--- src/rtl/rpi_serial_port_pkg.sv ---
// Purpose : shared constants and types for the RPi serial port block.
// Latency : n/a (package only).
// Backpressure: n/a.
package rpi_serial_port_pkg;

  // Register select codes carried on rpi_regsel
  localparam logic [1:0] REG_RD = 2'b00;
  localparam logic [1:0] REG_RC = 2'b01;
  localparam logic [1:0] REG_TD = 2'b10;
  localparam logic [1:0] REG_TC = 2'b11;

  localparam int         BYTE_BITS = 8;
  localparam int         CNT_W     = 4;
  // Count value at which the frame is one bit short of full
  localparam logic [CNT_W-1:0] CNT_LAST = CNT_W'(BYTE_BITS - 1);

  typedef enum logic [1:0] {
    ST_IDLE  = 2'd0,  // bit_cnt == 0
    ST_SHIFT = 2'd1,  // bit_cnt 1..7
    ST_FULL  = 2'd2,  // bit_cnt == 8, waiting for the latch strobe
    ST_ERR   = 2'd3   // overrun, frame will be discarded
  } rx_state_t;

endpackage

--- src/rtl/rpi_serial_port_sync_edge.sv ---
// Purpose : N-stage synchronizer with rising-edge detect per bit.
// Latency : q is SYNC_STAGES clk after the pin; rise is combinational on q.
// Backpressure: none, free-running sampler.
// Ports: clk/rst_n; d = async inputs; q = synchronized levels;
//        rise = q high while the previous synchronized sample was low.
module sync_edge #(
  parameter int SYNC_STAGES = 2,
  parameter int WIDTH       = 1
) (
  input  logic             clk,
  input  logic             rst_n,
  input  logic [WIDTH-1:0] d,
  output logic [WIDTH-1:0] q,
  output logic [WIDTH-1:0] rise
);

  logic [SYNC_STAGES-1:0][WIDTH-1:0] stg;
  logic [WIDTH-1:0]                  prev;

  always_ff @(posedge clk or negedge rst_n) begin
    if (!rst_n) begin
      stg  <= '0;
      prev <= '0;
    end else begin
      stg  <= {stg[SYNC_STAGES-2:0], d};
      prev <= stg[SYNC_STAGES-1];
    end
  end

  assign q    = stg[SYNC_STAGES-1];
  assign rise = q & ~prev;

endmodule

--- src/rtl/rpi_serial_port.sv ---
// Purpose : clocked RPi shift-register port; RX bytes into RD/RC, TX bytes out of TD/TC.
// Latency : SYNC_STAGES+1 clk pin edge to register update; rpi_sdata_in one clk later.
// Backpressure: none; the RPi paces everything, malformed RX frames raise frame_err.
// Ports: rpi_* = raw GPIO pins (async); td_in/tc_in = TI-side latches (sampled on sle);
//        rd_out/rc_out + rd_upd/rc_upd = bytes to the TI bus mux; frame_err = discarded frame.
module rpi_serial_port
  import rpi_serial_port_pkg::*;
#(
  parameter int SYNC_STAGES = 2
) (
  input  logic       clk,
  input  logic       rst_n,
  input  logic       rpi_sclk,
  input  logic       rpi_sle,
  input  logic [1:0] rpi_regsel,
  input  logic       rpi_sdata_out,
  output logic       rpi_sdata_in,
  input  logic [7:0] td_in,
  input  logic [7:0] tc_in,
  output logic [7:0] rd_out,
  output logic [7:0] rc_out,
  output logic       rd_upd,
  output logic       rc_upd,
  output logic       frame_err
);

  logic [1:0] ctl_rise, ctl_lvl_unused;
  logic [2:0] dat_q, dat_rise_unused;

  // Data and select use the same depth as the strobes so they line up with the edge
  sync_edge #(.SYNC_STAGES(SYNC_STAGES), .WIDTH(2)) u_ctl_sync (
    .clk(clk), .rst_n(rst_n), .d({rpi_sle, rpi_sclk}),
    .q(ctl_lvl_unused), .rise(ctl_rise)
  );

  sync_edge #(.SYNC_STAGES(SYNC_STAGES), .WIDTH(3)) u_dat_sync (
    .clk(clk), .rst_n(rst_n), .d({rpi_regsel, rpi_sdata_out}),
    .q(dat_q), .rise(dat_rise_unused)
  );

  logic       sclk_rise, sle_rise, sdata, is_rx, sel_chg;
  logic [1:0] sel, sel_prev;

  assign sclk_rise = ctl_rise[0];
  assign sle_rise  = ctl_rise[1];
  assign sdata     = dat_q[0];
  assign sel       = dat_q[2:1];
  assign is_rx     = (sel == REG_RD) || (sel == REG_RC);
  assign sel_chg   = (sel != sel_prev);

  rx_state_t        state, state_nxt;
  logic [CNT_W-1:0] bit_cnt, bit_cnt_nxt;
  logic [7:0]       rx_sr, rx_sr_nxt, tx_sr, tx_sr_nxt;
  logic [7:0]       rd_nxt, rc_nxt;
  logic             rd_upd_nxt, rc_upd_nxt, frame_err_nxt;

  always_ff @(posedge clk or negedge rst_n) begin
    if (!rst_n) begin
      state        <= ST_IDLE;
      bit_cnt      <= '0;
      rx_sr        <= '0;
      tx_sr        <= '0;
      sel_prev     <= REG_RD;
      rd_out       <= '0;
      rc_out       <= '0;
      rd_upd       <= 1'b0;
      rc_upd       <= 1'b0;
      frame_err    <= 1'b0;
      rpi_sdata_in <= 1'b0;
    end else begin
      state        <= state_nxt;
      bit_cnt      <= bit_cnt_nxt;
      rx_sr        <= rx_sr_nxt;
      tx_sr        <= tx_sr_nxt;
      sel_prev     <= sel;
      rd_out       <= rd_nxt;
      rc_out       <= rc_nxt;
      rd_upd       <= rd_upd_nxt;
      rc_upd       <= rc_upd_nxt;
      frame_err    <= frame_err_nxt;
      rpi_sdata_in <= tx_sr[7];
    end
  end

  always_comb begin
    state_nxt     = state;
    bit_cnt_nxt   = bit_cnt;
    rx_sr_nxt     = rx_sr;
    tx_sr_nxt     = tx_sr;
    rd_nxt        = rd_out;
    rc_nxt        = rc_out;
    rd_upd_nxt    = 1'b0;
    rc_upd_nxt    = 1'b0;
    frame_err_nxt = 1'b0;

    if (sel_chg) begin
      // A register switch abandons whatever RX frame was in progress
      state_nxt   = ST_IDLE;
      bit_cnt_nxt = '0;
    end else if (sle_rise) begin
      // sle has priority; a coincident sclk edge is dropped
      if (is_rx) begin
        if (state == ST_FULL) begin
          if (sel == REG_RD) begin
            rd_nxt     = rx_sr;
            rd_upd_nxt = 1'b1;
          end else begin
            rc_nxt     = rx_sr;
            rc_upd_nxt = 1'b1;
          end
        end else begin
          frame_err_nxt = 1'b1;
        end
        state_nxt   = ST_IDLE;
        bit_cnt_nxt = '0;
      end else begin
        tx_sr_nxt = (sel == REG_TC) ? tc_in : td_in;
      end
    end else if (sclk_rise) begin
      if (is_rx) begin
        unique case (state)
          ST_IDLE, ST_SHIFT: begin
            rx_sr_nxt   = {rx_sr[6:0], sdata};
            bit_cnt_nxt = bit_cnt + 1'b1;
            state_nxt   = (bit_cnt == CNT_LAST) ? ST_FULL : ST_SHIFT;
          end
          ST_FULL: state_nxt = ST_ERR;
          default: state_nxt = ST_ERR;
        endcase
      end else begin
        // Extra TX clocks simply shift zeros out
        tx_sr_nxt = {tx_sr[6:0], 1'b0};
      end
    end
  end

endmodule
--- config.mk ---
export PLATFORM = ihp-sg13g2
export DESIGN_NAME = rpi_serial_port
export DESIGN_NICKNAME = d
export VERILOG_FILES = /design/src/rtl/rpi_serial_port_pkg.sv /design/src/rtl/rpi_serial_port_sync_edge.sv /design/src/rtl/rpi_serial_port.sv
export SDC_FILE = /design/constraint.sdc
export NUM_CORES = 1
export LEC_CHECK = 0
export BUFFER_PORTS_ARGS = -buffer_cell sg13g2_buf_4
export CAP_MARGIN = 40
export CORE_MARGIN = 22
export CORE_UTILIZATION = 35
export DETAILED_ROUTE_END_ITERATION = 8
export MAX_ROUTING_LAYER = Metal4
export PLACE_DENSITY_LB_ADDON = 0.05
export SETUP_SLACK_MARGIN = 0.05
export SLEW_MARGIN = 20
export SYNTH_ARGS = -nofsm -noshare
export SYNTH_HDL_FRONTEND = slang
export SYNTH_SLANG_ARGS = --single-unit
--- constraint.sdc ---
create_clock -name clk -period 1.1 [get_ports clk]
set_input_delay 0.275 -clock clk [delete_from_list [all_inputs] [get_ports clk]]
set_output_delay 0.275 -clock clk [all_outputs]
set_load 0.02 [all_outputs]
==> impl_metrics.py, run 1 <==
metrics = {
    "run_status": {
        "status": "finished clean",
    },
    "timing": {
        "slew_viol_final": 0,
        "fin_crit_sh_pct": 91.3,
        "hold_viol": 0,
        "finalSetupTns_ps": 0,
        "rsz0062_at_grt": "true",
        "setup_slack_ps": 95.2,
        "slew_headroom_pct": 92.4,
        "tightestPinTransition_ps": 191,
        "fin_crit_ps": 1000,
        "finClkSkew_ps": 7.82,
        "drv_fanout": 0,
        "finalSetupViolations": 0,
        "clock.fmax_ghz": 0.995,
    },
    "power": {
        "power_uw": 4200,
        "ir_drop_mv": 8.97,
        "powerDensity_nw_per_um2": 798,
        "power.leakage_uw": 0.423,
    },
    "logic_synthesis": {
        "yosys-top-cells-area": "dfrbpq_1 66%, mux2_1 20%, o21ai_1 1.7%, nand2_1 1.0%, a21oi_1 0.87%",
        "syn_area_sq_um": 4150,
        "yosys_warnings": 1,
        "yosysUniqueCellTypes": 25,
        "synth_top_area_share_pct": 66.0,
        "syn_nets": 186,
        "ys_seq_area_share_pct": 66.0,
        "ys_ff_latch": 56,
        "synthCells": 163,
        "synth_area_leader_cell": "dfrbpq_1",
        "syn_avg_cell_area_sq_um": 25.5,
    },
    "critical_path": {
        "worstPathCellList": "nor2_2 -> nand3_1 -> nand3b_1 -> buf_4 -> mux2_1",
        "worst-path-max-fanout": 8,
        "crit_buf_inv": 1,
        "crit_path_end_kind": "flop",
        "crit_type": "flop to flop",
        "cp_slowest_cell": "dfrbpq_1",
        "path_delay_family": "simple AND/OR/NAND/NOR gates",
        "slowest_delay_ps": 210,
        "crit_arrival_ps": 1120,
        "cp-start-kind": "flop",
        "worstPathRequired_ps": 1220,
    },
    "cts": {
        "cts.sinks": 56,
        "clockBufferDepth": 2,
        "cts_hold_buffers": 0,
        "h-tree-depth": 3,
        "cts-root-buf": "buf_4",
        "numCtsBuffers": 9,
        "cts_tree": "done",
        "path_clk_slew_ps": 50,
        "insertion_delay_ps": 240,
    },
    "die": {
        "floorplan.initialDensity_pct": 36.2,
        "die_w_microns": 153,
        "die_area_sq_um": 23400,
        "die_h_microns": 153,
        "tap_cells": 0,
        "row_count": 28,
        "coreArea_sq_um": 11500,
        "io_pins": 43,
    },
    "global_route": {
        "grt_pass1_vias": 1626,
        "grt_max_degree": 9,
        "gr-total-overflow": 0,
        "grt_pass1_wl_microns": 11000,
        "antenna_found_initial": 0,
        "track_usage_pct": 6.02,
    },
    "cells_and_area": {
        "syn_to_final_growth_pct": 26.8,
        "final_area_sq_um": 5270,
        "fin_util_pct": 45.9,
        "drive_gt1_share_pct": 28.9,
        "nets": 267,
        "most-common-layout-cells": "55 x dfrbpq_1, 54 x buf_4, 46 x mux2_1, 26 x buf_1, 8 x o21ai_1",
        "layout_commonest_cell": "dfrbpq_1",
        "antenna_cells": 0,
    },
    "drt": {
        "drt_iter0_markers": 44,
        "routed_wl_microns": 6870,
        "metal3_wirelength_microns": 2940,
        "avgRoutedWirePerCell_microns": 27.6,
        "viasPerCell": 5.76,
        "vias": 1435,
        "ant_nets": 0,
        "drtPass1Iterations": 4,
        "routedLengthmetal2_microns": 3910,
        "metal4_length_microns": 13,
        "drc": 0,
    },
    "placement": {
        "dpl.hpwl_microns": 5290,
        "pre_cts_ws_ps": 31.9,
        "placed_area_sq_um": 5020,
        "io_buffers": 42,
        "gp_congestion": 0.622,
    },
    "min_path": {
        "hp-class": "input port to flop",
    },
    "run": {
        "drv_cap": 0,
    },
}
## path summary, 6_finish.rpt
kind / from / to / slack [ps] / cells after the start
worst max-delay path: u_dat_sync.q[2]$_DFF_PN0_ / rx_sr[7]$_DFFE_PN0P_ / 100 / 5
worst min-delay path: rpi_regsel[1] / u_dat_sync.stg[2]$_DFF_PN0_ / 120 / 1
worst max register to register: u_dat_sync.q[2]$_DFF_PN0_ / rx_sr[7]$_DFFE_PN0P_ / 100 / 5
worst min register to register: u_ctl_sync.stg[1]$_DFF_PN0_ / u_ctl_sync.q[1]$_DFF_PN0_ / 190 / 0
max in group asynchronous: rst_n / rc_out[5]$_DFFE_PN0P_ / 540 / 3
min in group asynchronous: rst_n / u_dat_sync.q[1]$_DFF_PN0_ / 250 / 1
## Yosys cell counts
library cell,n
nor2b_1,4
dfrbpq_1,56
nor4_1,1
a21oi_2,1
nand2_1,6
nor3_1,4
nand4_1,2
or2_1,2
a221oi_1,1
nand2b_1,4
nor2_1,1
buf_1,3
and4_1,1
nand3b_1,1
xnor2_1,1
buf_4,1
or4_1,2
o21ai_1,8
mux2_1,46
xor2_1,1
a21oi_1,4
nand3_1,4
and2_1,2
a21o_1,2
inv_1,5
## flip-flops by register name (all words and copies together) (netlist names), 2 cells and up
signal           count
u_ctl_sync.prev      2
rc_out               8
u_dat_sync.q         3
rx_sr                8
bit_cnt              4
u_ctl_sync.stg       2
tx_sr                8
u_ctl_sync.q         2
state                2
sel_prev             2
rd_out               8
u_dat_sync.stg       3
## routing by layer
metal	up-vias	GRT usage, %	part of all wire [%]
Metal4	0	0	0.19
Metal2	636	10.8	57
Metal5	-	-	0
Metal3	4	6.97	43
Metal1	795	-	-
## cell families (layout without fill, tap and decap cells)
logic type,Yosys count,after routing,synth area share (%)
muxes,46,46,20.1
buffers and inverters,9,95,1.53
xor gates and xnor gates,2,2,0.699
AOI/OAI and AO/OA,16,16,3.93
DFF,56,56,66.0
and+or+nand+nor,34,34,7.73
## cell type report
| cell class | instances | area, sq um |
|---|---|---|
| multi-input combinational | 98 | 1370 |
| timing repair buffer | 74 | 940 |
| sequential | 56 | 2750 |
| fill | 671 | 6210 |
| clock buffer | 16 | 181 |
| inverter | 5 | 27.2 |
## repair_timing
| action | CTS | global route |
|---|---|---|
| setup endpoints to repair | 25 | 31 |
| endpoints found under the hold margin | 0 | 0 |
| pin swaps | 1 | 2 |
| gates resized for setup | 3 | 5 |
| gates cloned | 0 | 0 |
| setup buffers | 1 | 3 |
## through the flow
| step | std cells | hold slack [ps] |
|---|---|---|
| 2_1_floorplan | 163 | 184 |
| 3_3_place_gp | 229 | 184 |
| 3_5_place_dp | 229 | 184 |
| 4_1_cts | 246 | 105 |
| 5_1_grt | 249 | 80.1 |
| 6_report | 249 | 120 |
## report_power, final
part | switching (uW) | internal (uW)
registers | 67.7 | 2980
clock network | 430 | 373
logic | 124 | 223
total | 622 | 3580
(Power assumes the default switching activity.)
==> run 2, diff against run 1 <==
- ABC_CLOCK_PERIOD_IN_PS: not set -> 1200
- clock period: 1.1 -> 1.2 ns (I/O delays scaled with it)
==> run 2 against run 1 <==
Power decreased by 11%. Global-route usage decreased by 0.053 points. Sequential cell count unchanged. Sequential power decreased by 8.2%. Combinational power decreased by 13%. Maximum frequency decreased by 4.5%. Critical path type unchanged.
==> impl_metrics.py, run 2 (synthesized netlist as in run 1, its figures left out) <==
metrics = {
    "run_status": {
        "status": "finished clean",
    },
    "critical_path": {
        "worst-path-max-fanout": 6,
        "cp-start-kind": "flop",
        "worstPathRequired_ps": 1320,
        "worstPathCellList": "nor2_2 -> nand2_1 -> nor3_1 -> buf_1 -> mux2_1",
        "crit_type": "flop to flop",
        "crit_path_end_kind": "flop",
        "crit_arrival_ps": 1170,
        "cp_slowest_cell": "dfrbpq_1",
        "slowest_delay_ps": 220,
    },
    "drt": {
        "routed_wl_microns": 6890,
        "ant_nets": 0,
        "viasPerCell": 6.02,
        "drc": 0,
        "avgRoutedWirePerCell_microns": 28.9,
        "drtPass1Iterations": 4,
        "vias": 1432,
        "drt_iter0_markers": 48,
    },
    "cells_and_area": {
        "antenna_cells": 0,
        "nets": 263,
        "most-common-layout-cells": "56 x dfrbpq_1, 54 x buf_4, 46 x mux2_1, 19 x buf_1, 8 x o21ai_1",
        "fin_util_pct": 44.4,
        "layout_commonest_cell": "dfrbpq_1",
        "syn_to_final_growth_pct": 22.7,
        "drive_gt1_share_pct": 26.1,
    },
    "timing": {
        "hold_viol": 0,
        "setup_slack_ps": 147,
        "tightestPinTransition_ps": 222,
        "fin_crit_ps": 1050,
        "finalSetupTns_ps": 0,
        "drv_fanout": 0,
        "slew_headroom_pct": 91.2,
        "slew_viol_final": 0,
        "fin_crit_sh_pct": 87.7,
        "clock.fmax_ghz": 0.950,
        "finalSetupViolations": 0,
        "holdWs_ps": 152,
        "finClkSkew_ps": 5.40,
        "rsz0062_at_grt": "false",
    },
    "min_path": {
        "hp-class": "input port to flop",
    },
    "placement": {
        "dpl.hpwl_microns": 5410,
        "pre_cts_ws_ps": 58.9,
        "io_buffers": 42,
        "gp_congestion": 0.631,
    },
    "power": {
        "power.leakage_uw": 0.432,
        "power_uw": 3750,
        "ir_drop_mv": 4.37,
        "powerDensity_nw_per_um2": 736,
    },
    "die": {
        "die_h_microns": 153,
        "io_pins": 43,
        "row_count": 28,
        "die_w_microns": 153,
        "tap_cells": 0,
        "die_area_sq_um": 23400,
        "floorplan.initialDensity_pct": 36.2,
        "coreArea_sq_um": 11500,
    },
    "global_route": {
        "grt_pass1_vias": 1616,
        "antenna_found_initial": 0,
        "track_usage_pct": 5.96,
        "grt_max_degree": 9,
        "grt_pass1_wl_microns": 10900,
        "gr-total-overflow": 0,
    },
    "cts": {
        "cts-root-buf": "buf_4",
        "h-tree-depth": 3,
        "path_clk_slew_ps": 50,
        "cts.sinks": 56,
        "insertion_delay_ps": 230,
        "clockBufferDepth": 2,
        "numCtsBuffers": 9,
        "cts_tree": "done",
    },
    "run": {
        "drv_cap": 0,
    },
}
## run 2: cell types whose count changed in the layout (fill, tap and decap cells not counted), sizes merged
cell	delta
buf	-11
## run 2: repair_timing
action	in CTS	in global routing
setup endpoints to repair	11	13
gates resized for setup	1	2
hold endpoints to repair	0	0
setup buffers	0	1
hold buffers	0	0
## run 2: critical path, delay by kind of cell (launching register included)
kind | cells | cell delay [ps]
buf+inv | 1 | 160
flops | 1 | 220
mux | 1 | 180
simple gates | 3 | 360
## run 2: final cells by class
type / instances / area [sq um]
fillers: 672 / 6380
clock buffers: 9 / 131
inverters: 5 / 27.2
multi-input cells: 98 / 1350
repair buffers: 70 / 846
flip-flops and latches: 56 / 2740
## run 2: final timing paths
check,from,endpoint,slack [ps],depth (start not counted)
setup / recovery,u_dat_sync.q[2]$_DFF_PN0_,rc_out[5]$_DFFE_PN0P_,150,5
hold / removal,rpi_sle,u_ctl_sync.stg[1]$_DFF_PN0_,150,1
setup reg to reg,u_dat_sync.q[2]$_DFF_PN0_,rc_out[5]$_DFFE_PN0P_,150,5
hold reg to reg,u_ctl_sync.stg[0]$_DFF_PN0_,u_ctl_sync.q[0]$_DFF_PN0_,200,0
max in group asynchronous,rst_n,rc_out[6]$_DFFE_PN0P_,550,3
min in group asynchronous,rst_n,state[1]$_DFFE_PN0P_,380,2
## run 2: where the power goes
part,internal [uW],switching (uW)
Combinational,192,110
Sequential,2740,60.7
Clock,277,379
Total,3200,550
## run 2: metrics by stage
stage | std cells | cell area [sq um]
floorplan | 163 | 4150
global placement | 228 | 4950
detailed placement | 228 | 4950
CTS | 237 | 5080
global route | 238 | 5100
finish | 238 | 5100
## run 2: routing by layer
metal	routed length, microns	global-route usage [%]
Metal3	2950	6.91
Metal5	0	-
Metal4	17	0
Metal2	3930	10.7
==> run 3, diff against run 2 <==
- ABC_AREA: not set -> 1
- CTS_BUF_LIST: not set -> sg13g2_buf_4 sg13g2_buf_8
==> run 3 against run 2 <==
Worst hold slack improved by 1.6 ps. Wire length is 3.2% higher. Clock skew is essentially flat. Die area increased by 3.2%. Worst setup slack improved by 10 ps. Via count grew 19%. Sequential share of layout area is 1.3 points lower. Critical path type unchanged.
==> impl_metrics.py, run 3 <==
metrics = {
    "logic_synthesis": {
        "synth_xor_area_share_pct": 1.34,
        "yosys.area_share.simple_pct": 24.3,
        "ys_seq_area_share_pct": 63.2,
        "yosys_warnings": 1,
        "synthFlopType": "dfrbpq_1",
        "synthMuxAreaShare_pct": 0.418,
        "synth-compound-area-share_pct": 5.93,
        "syn_area_sq_um": 4340,
        "ys_ff_latch": 56,
        "synth_area_leader_cell": "dfrbpq_1",
        "yosysUniqueCellTypes": 22,
        "syn_avg_cell_area_sq_um": 18.2,
        "yosys-top-cells-area": "dfrbpq_1 63%, nand2_1 8.4%, nor2_1 5.0%, nand3_1 4.8%, a21oi_1 2.3%",
        "synth_comb_area_leader": "simple AND/OR/NAND/NOR gates",
        "synth.top_cells.by_count": "56 x dfrbpq_1, 50 x nand2_1, 30 x nor2_1",
        "synthCells": 239,
        "yosysMostFrequentCell": "dfrbpq_1",
        "synth_top_area_share_pct": 63.2,
        "syn_nets": 262,
    },
    "min_path": {
        "worstHoldEndpoint": "u_ctl_sync.stg[1]$_DFF_PN0_",
        "hold_depth": 1,
        "min-delay-start": "rpi_sle",
        "hp-class": "input port to flop",
    },
    "cells_and_area": {
        "antenna_cells": 0,
        "layout_commonest_cell": "dfrbpq_1",
        "nets": 337,
        "drive_gt1_share_pct": 24.4,
        "most-common-layout-cells": "55 x dfrbpq_1, 53 x buf_4, 50 x nand2_1, 29 x nor2_1, 23 x nand3_1",
        "syn_to_final_growth_pct": 20.4,
        "instances_no_fill": 312,
    },
    "timing": {
        "fin_crit_sh_pct": 86.9,
        "rsz0062_at_grt": "false",
        "clock.fmax_ghz": 0.959,
        "drv_fanout": 0,
        "finalSetupViolations": 0,
        "hold_viol": 0,
        "slew_viol_final": 0,
        "holdWs_ps": 153,
        "slew_headroom_pct": 91.0,
        "tightestPinTransition_ps": 226,
        "finClkSkew_ps": 5.08,
        "fin_crit_ps": 1040,
        "finalSetupTns_ps": 0,
    },
    "global_route": {
        "grt_pass1_wl_microns": 11100,
        "track_usage_pct": 5.85,
        "grt_pass1_vias": 1835,
        "antenna_found_initial": 0,
        "gr-total-overflow": 0,
        "grt_max_degree": 9,
    },
    "placement": {
        "dpl.hpwl_microns": 5580,
        "gp_congestion": 0.593,
        "io_buffers": 42,
        "dpl.cell_count": 300,
    },
    "critical_path": {
        "crit_path_end_kind": "flop",
        "crit_type": "flop to flop",
        "startpoint": "u_ctl_sync.prev[1]$_DFF_PN0_",
        "cp-start-kind": "flop",
        "r2r_end": "tx_sr[6]$_DFFE_PN0P_",
        "worstPathRequired_ps": 1310,
        "rrSetupSlack_ps": 160,
        "rr_startpoint": "u_ctl_sync.prev[1]$_DFF_PN0_",
        "crit_arrival_ps": 1150,
        "worst-path-max-fanout": 8,
        "r2r_cells": 6,
    },
    "drt": {
        "viasPerCell": 5.44,
        "drt_iter0_markers": 46,
        "ant_nets": 0,
        "routed_wl_microns": 7110,
        "avgRoutedWirePerCell_microns": 22.8,
        "drtPass1Iterations": 4,
        "vias": 1698,
        "drc": 0,
    },
    "power": {
        "intPower_uw": 3160,
        "seqPwrFrac_pct": 75.2,
        "power.leakage_uw": 0.458,
        "power_frac_comb_pct": 7.5,
        "powerDensity_nw_per_um2": 721,
        "ir_drop_mv": 7.99,
        "p_clk_share_pct": 17.3,
        "switchingPower_uw": 602,
        "swShare_pct": 16.0,
    },
    "die": {
        "floorplan.initialDensity_pct": 35.7,
        "io_pins": 43,
        "row_count": 29,
        "die_w_microns": 155,
        "die_area_sq_um": 24100,
        "coreArea_sq_um": 12200,
        "tap_cells": 0,
        "die_h_microns": 155,
    },
    "cts": {
        "numCtsBuffers": 9,
        "path_clk_slew_ps": 50,
        "cts_tree": "done",
        "clockBufferDepth": 2,
        "h-tree-depth": 3,
        "cts-root-buf": "buf_4",
        "cts.sinks": 56,
        "insertion_delay_ps": 230,
        "cts_hold_buffers": 0,
    },
    "run": {
        "drv_cap": 0,
    },
    "run_status": {
        "status": "finished clean",
    },
}
==> run 3: critical path, cell delays in order (launching register included) <==
cell      delay (ps)
dfrbpq_1         180
nand2b_1         180
buf_1            170
buf_1            160
nor2_1            90
a22oi_1           60
a21oi_1           90
==> run 3: cells by family (layout without fill, tap and decap cells) <==
| group | after synthesis | after routing |
|---|---|---|
| AND/OR/NAND/NOR | 128 | 128 |
| flip-flops | 56 | 56 |
| AO/OA/AOI/OAI | 27 | 27 |
| buffers and inverters | 23 | 96 |
| XOR/XNOR | 4 | 4 |
| multiplexers | 1 | 1 |
==> run 3: power by group through the flow <==
stage | logic [uW] | registers (uW) | clock network [uW]
after detailed placement | 283 | 2870 | 0
after floorplan | 157 | 2840 | 0
after global routing | 318 | 2840 | 738
after global placement | 284 | 2870 | 0
after CTS | 286 | 2830 | 678
final | 283 | 2830 | 651
==> run 3: area by class of cell <==
type / instances / area [sq um]
Sequential cell: 56 / 2750
Clock buffer: 9 / 131
Timing Repair Buffer: 71 / 862
Multi-Input combinational cell: 160 / 1390
Inverter: 16 / 94.3
Fill cell: 763 / 6930
==> run 3: what timing repair did <==
action,CTS,global route
gates resized for setup,0,4
hold endpoints to repair,0,0
endpoints found under the setup margin,0,17
setup buffers,0,3
==> run 3: worst max-delay path by stage <==
stage / endpoint / slack [ps] / cells past startpoint
global placement: rc_out[6]$_DFFE_PN0P_ / 110 / 8
detailed placement: rc_out[6]$_DFFE_PN0P_ / 80 / 8
CTS: rc_out[3]$_DFFE_PN0P_ / 60 / 8
finish: tx_sr[6]$_DFFE_PN0P_ / 160 / 6
global route: rx_sr[7]$_DFFE_PN0P_ / 60 / 6
floorplan: rd_out[0]$_DFFE_PN0P_ / 250 / 9
==> run 3: routing by layer <==
metal | global-route usage, % | vias to the layer above | wire length, microns
Metal4 | 0 | 0 | 45
Metal2 | 9.98 | 722 | 3680
Metal5 | - | - | 0
Metal1 | - | 968 | -
Metal3 | 7.17 | 8 | 3380
==> run 3: metrics by stage <==
stage	total power (uW)	util (%)	setup WS [ps]	instance area (sq um)
floorplan	3000	-	253	4340
global placement	3150	41.6	107	5060
detailed placement	3150	41.6	78.7	5060
CTS	3800	42.7	63.5	5190
global route	3900	43.0	58.1	5220
finish	3770	43.0	158	5220
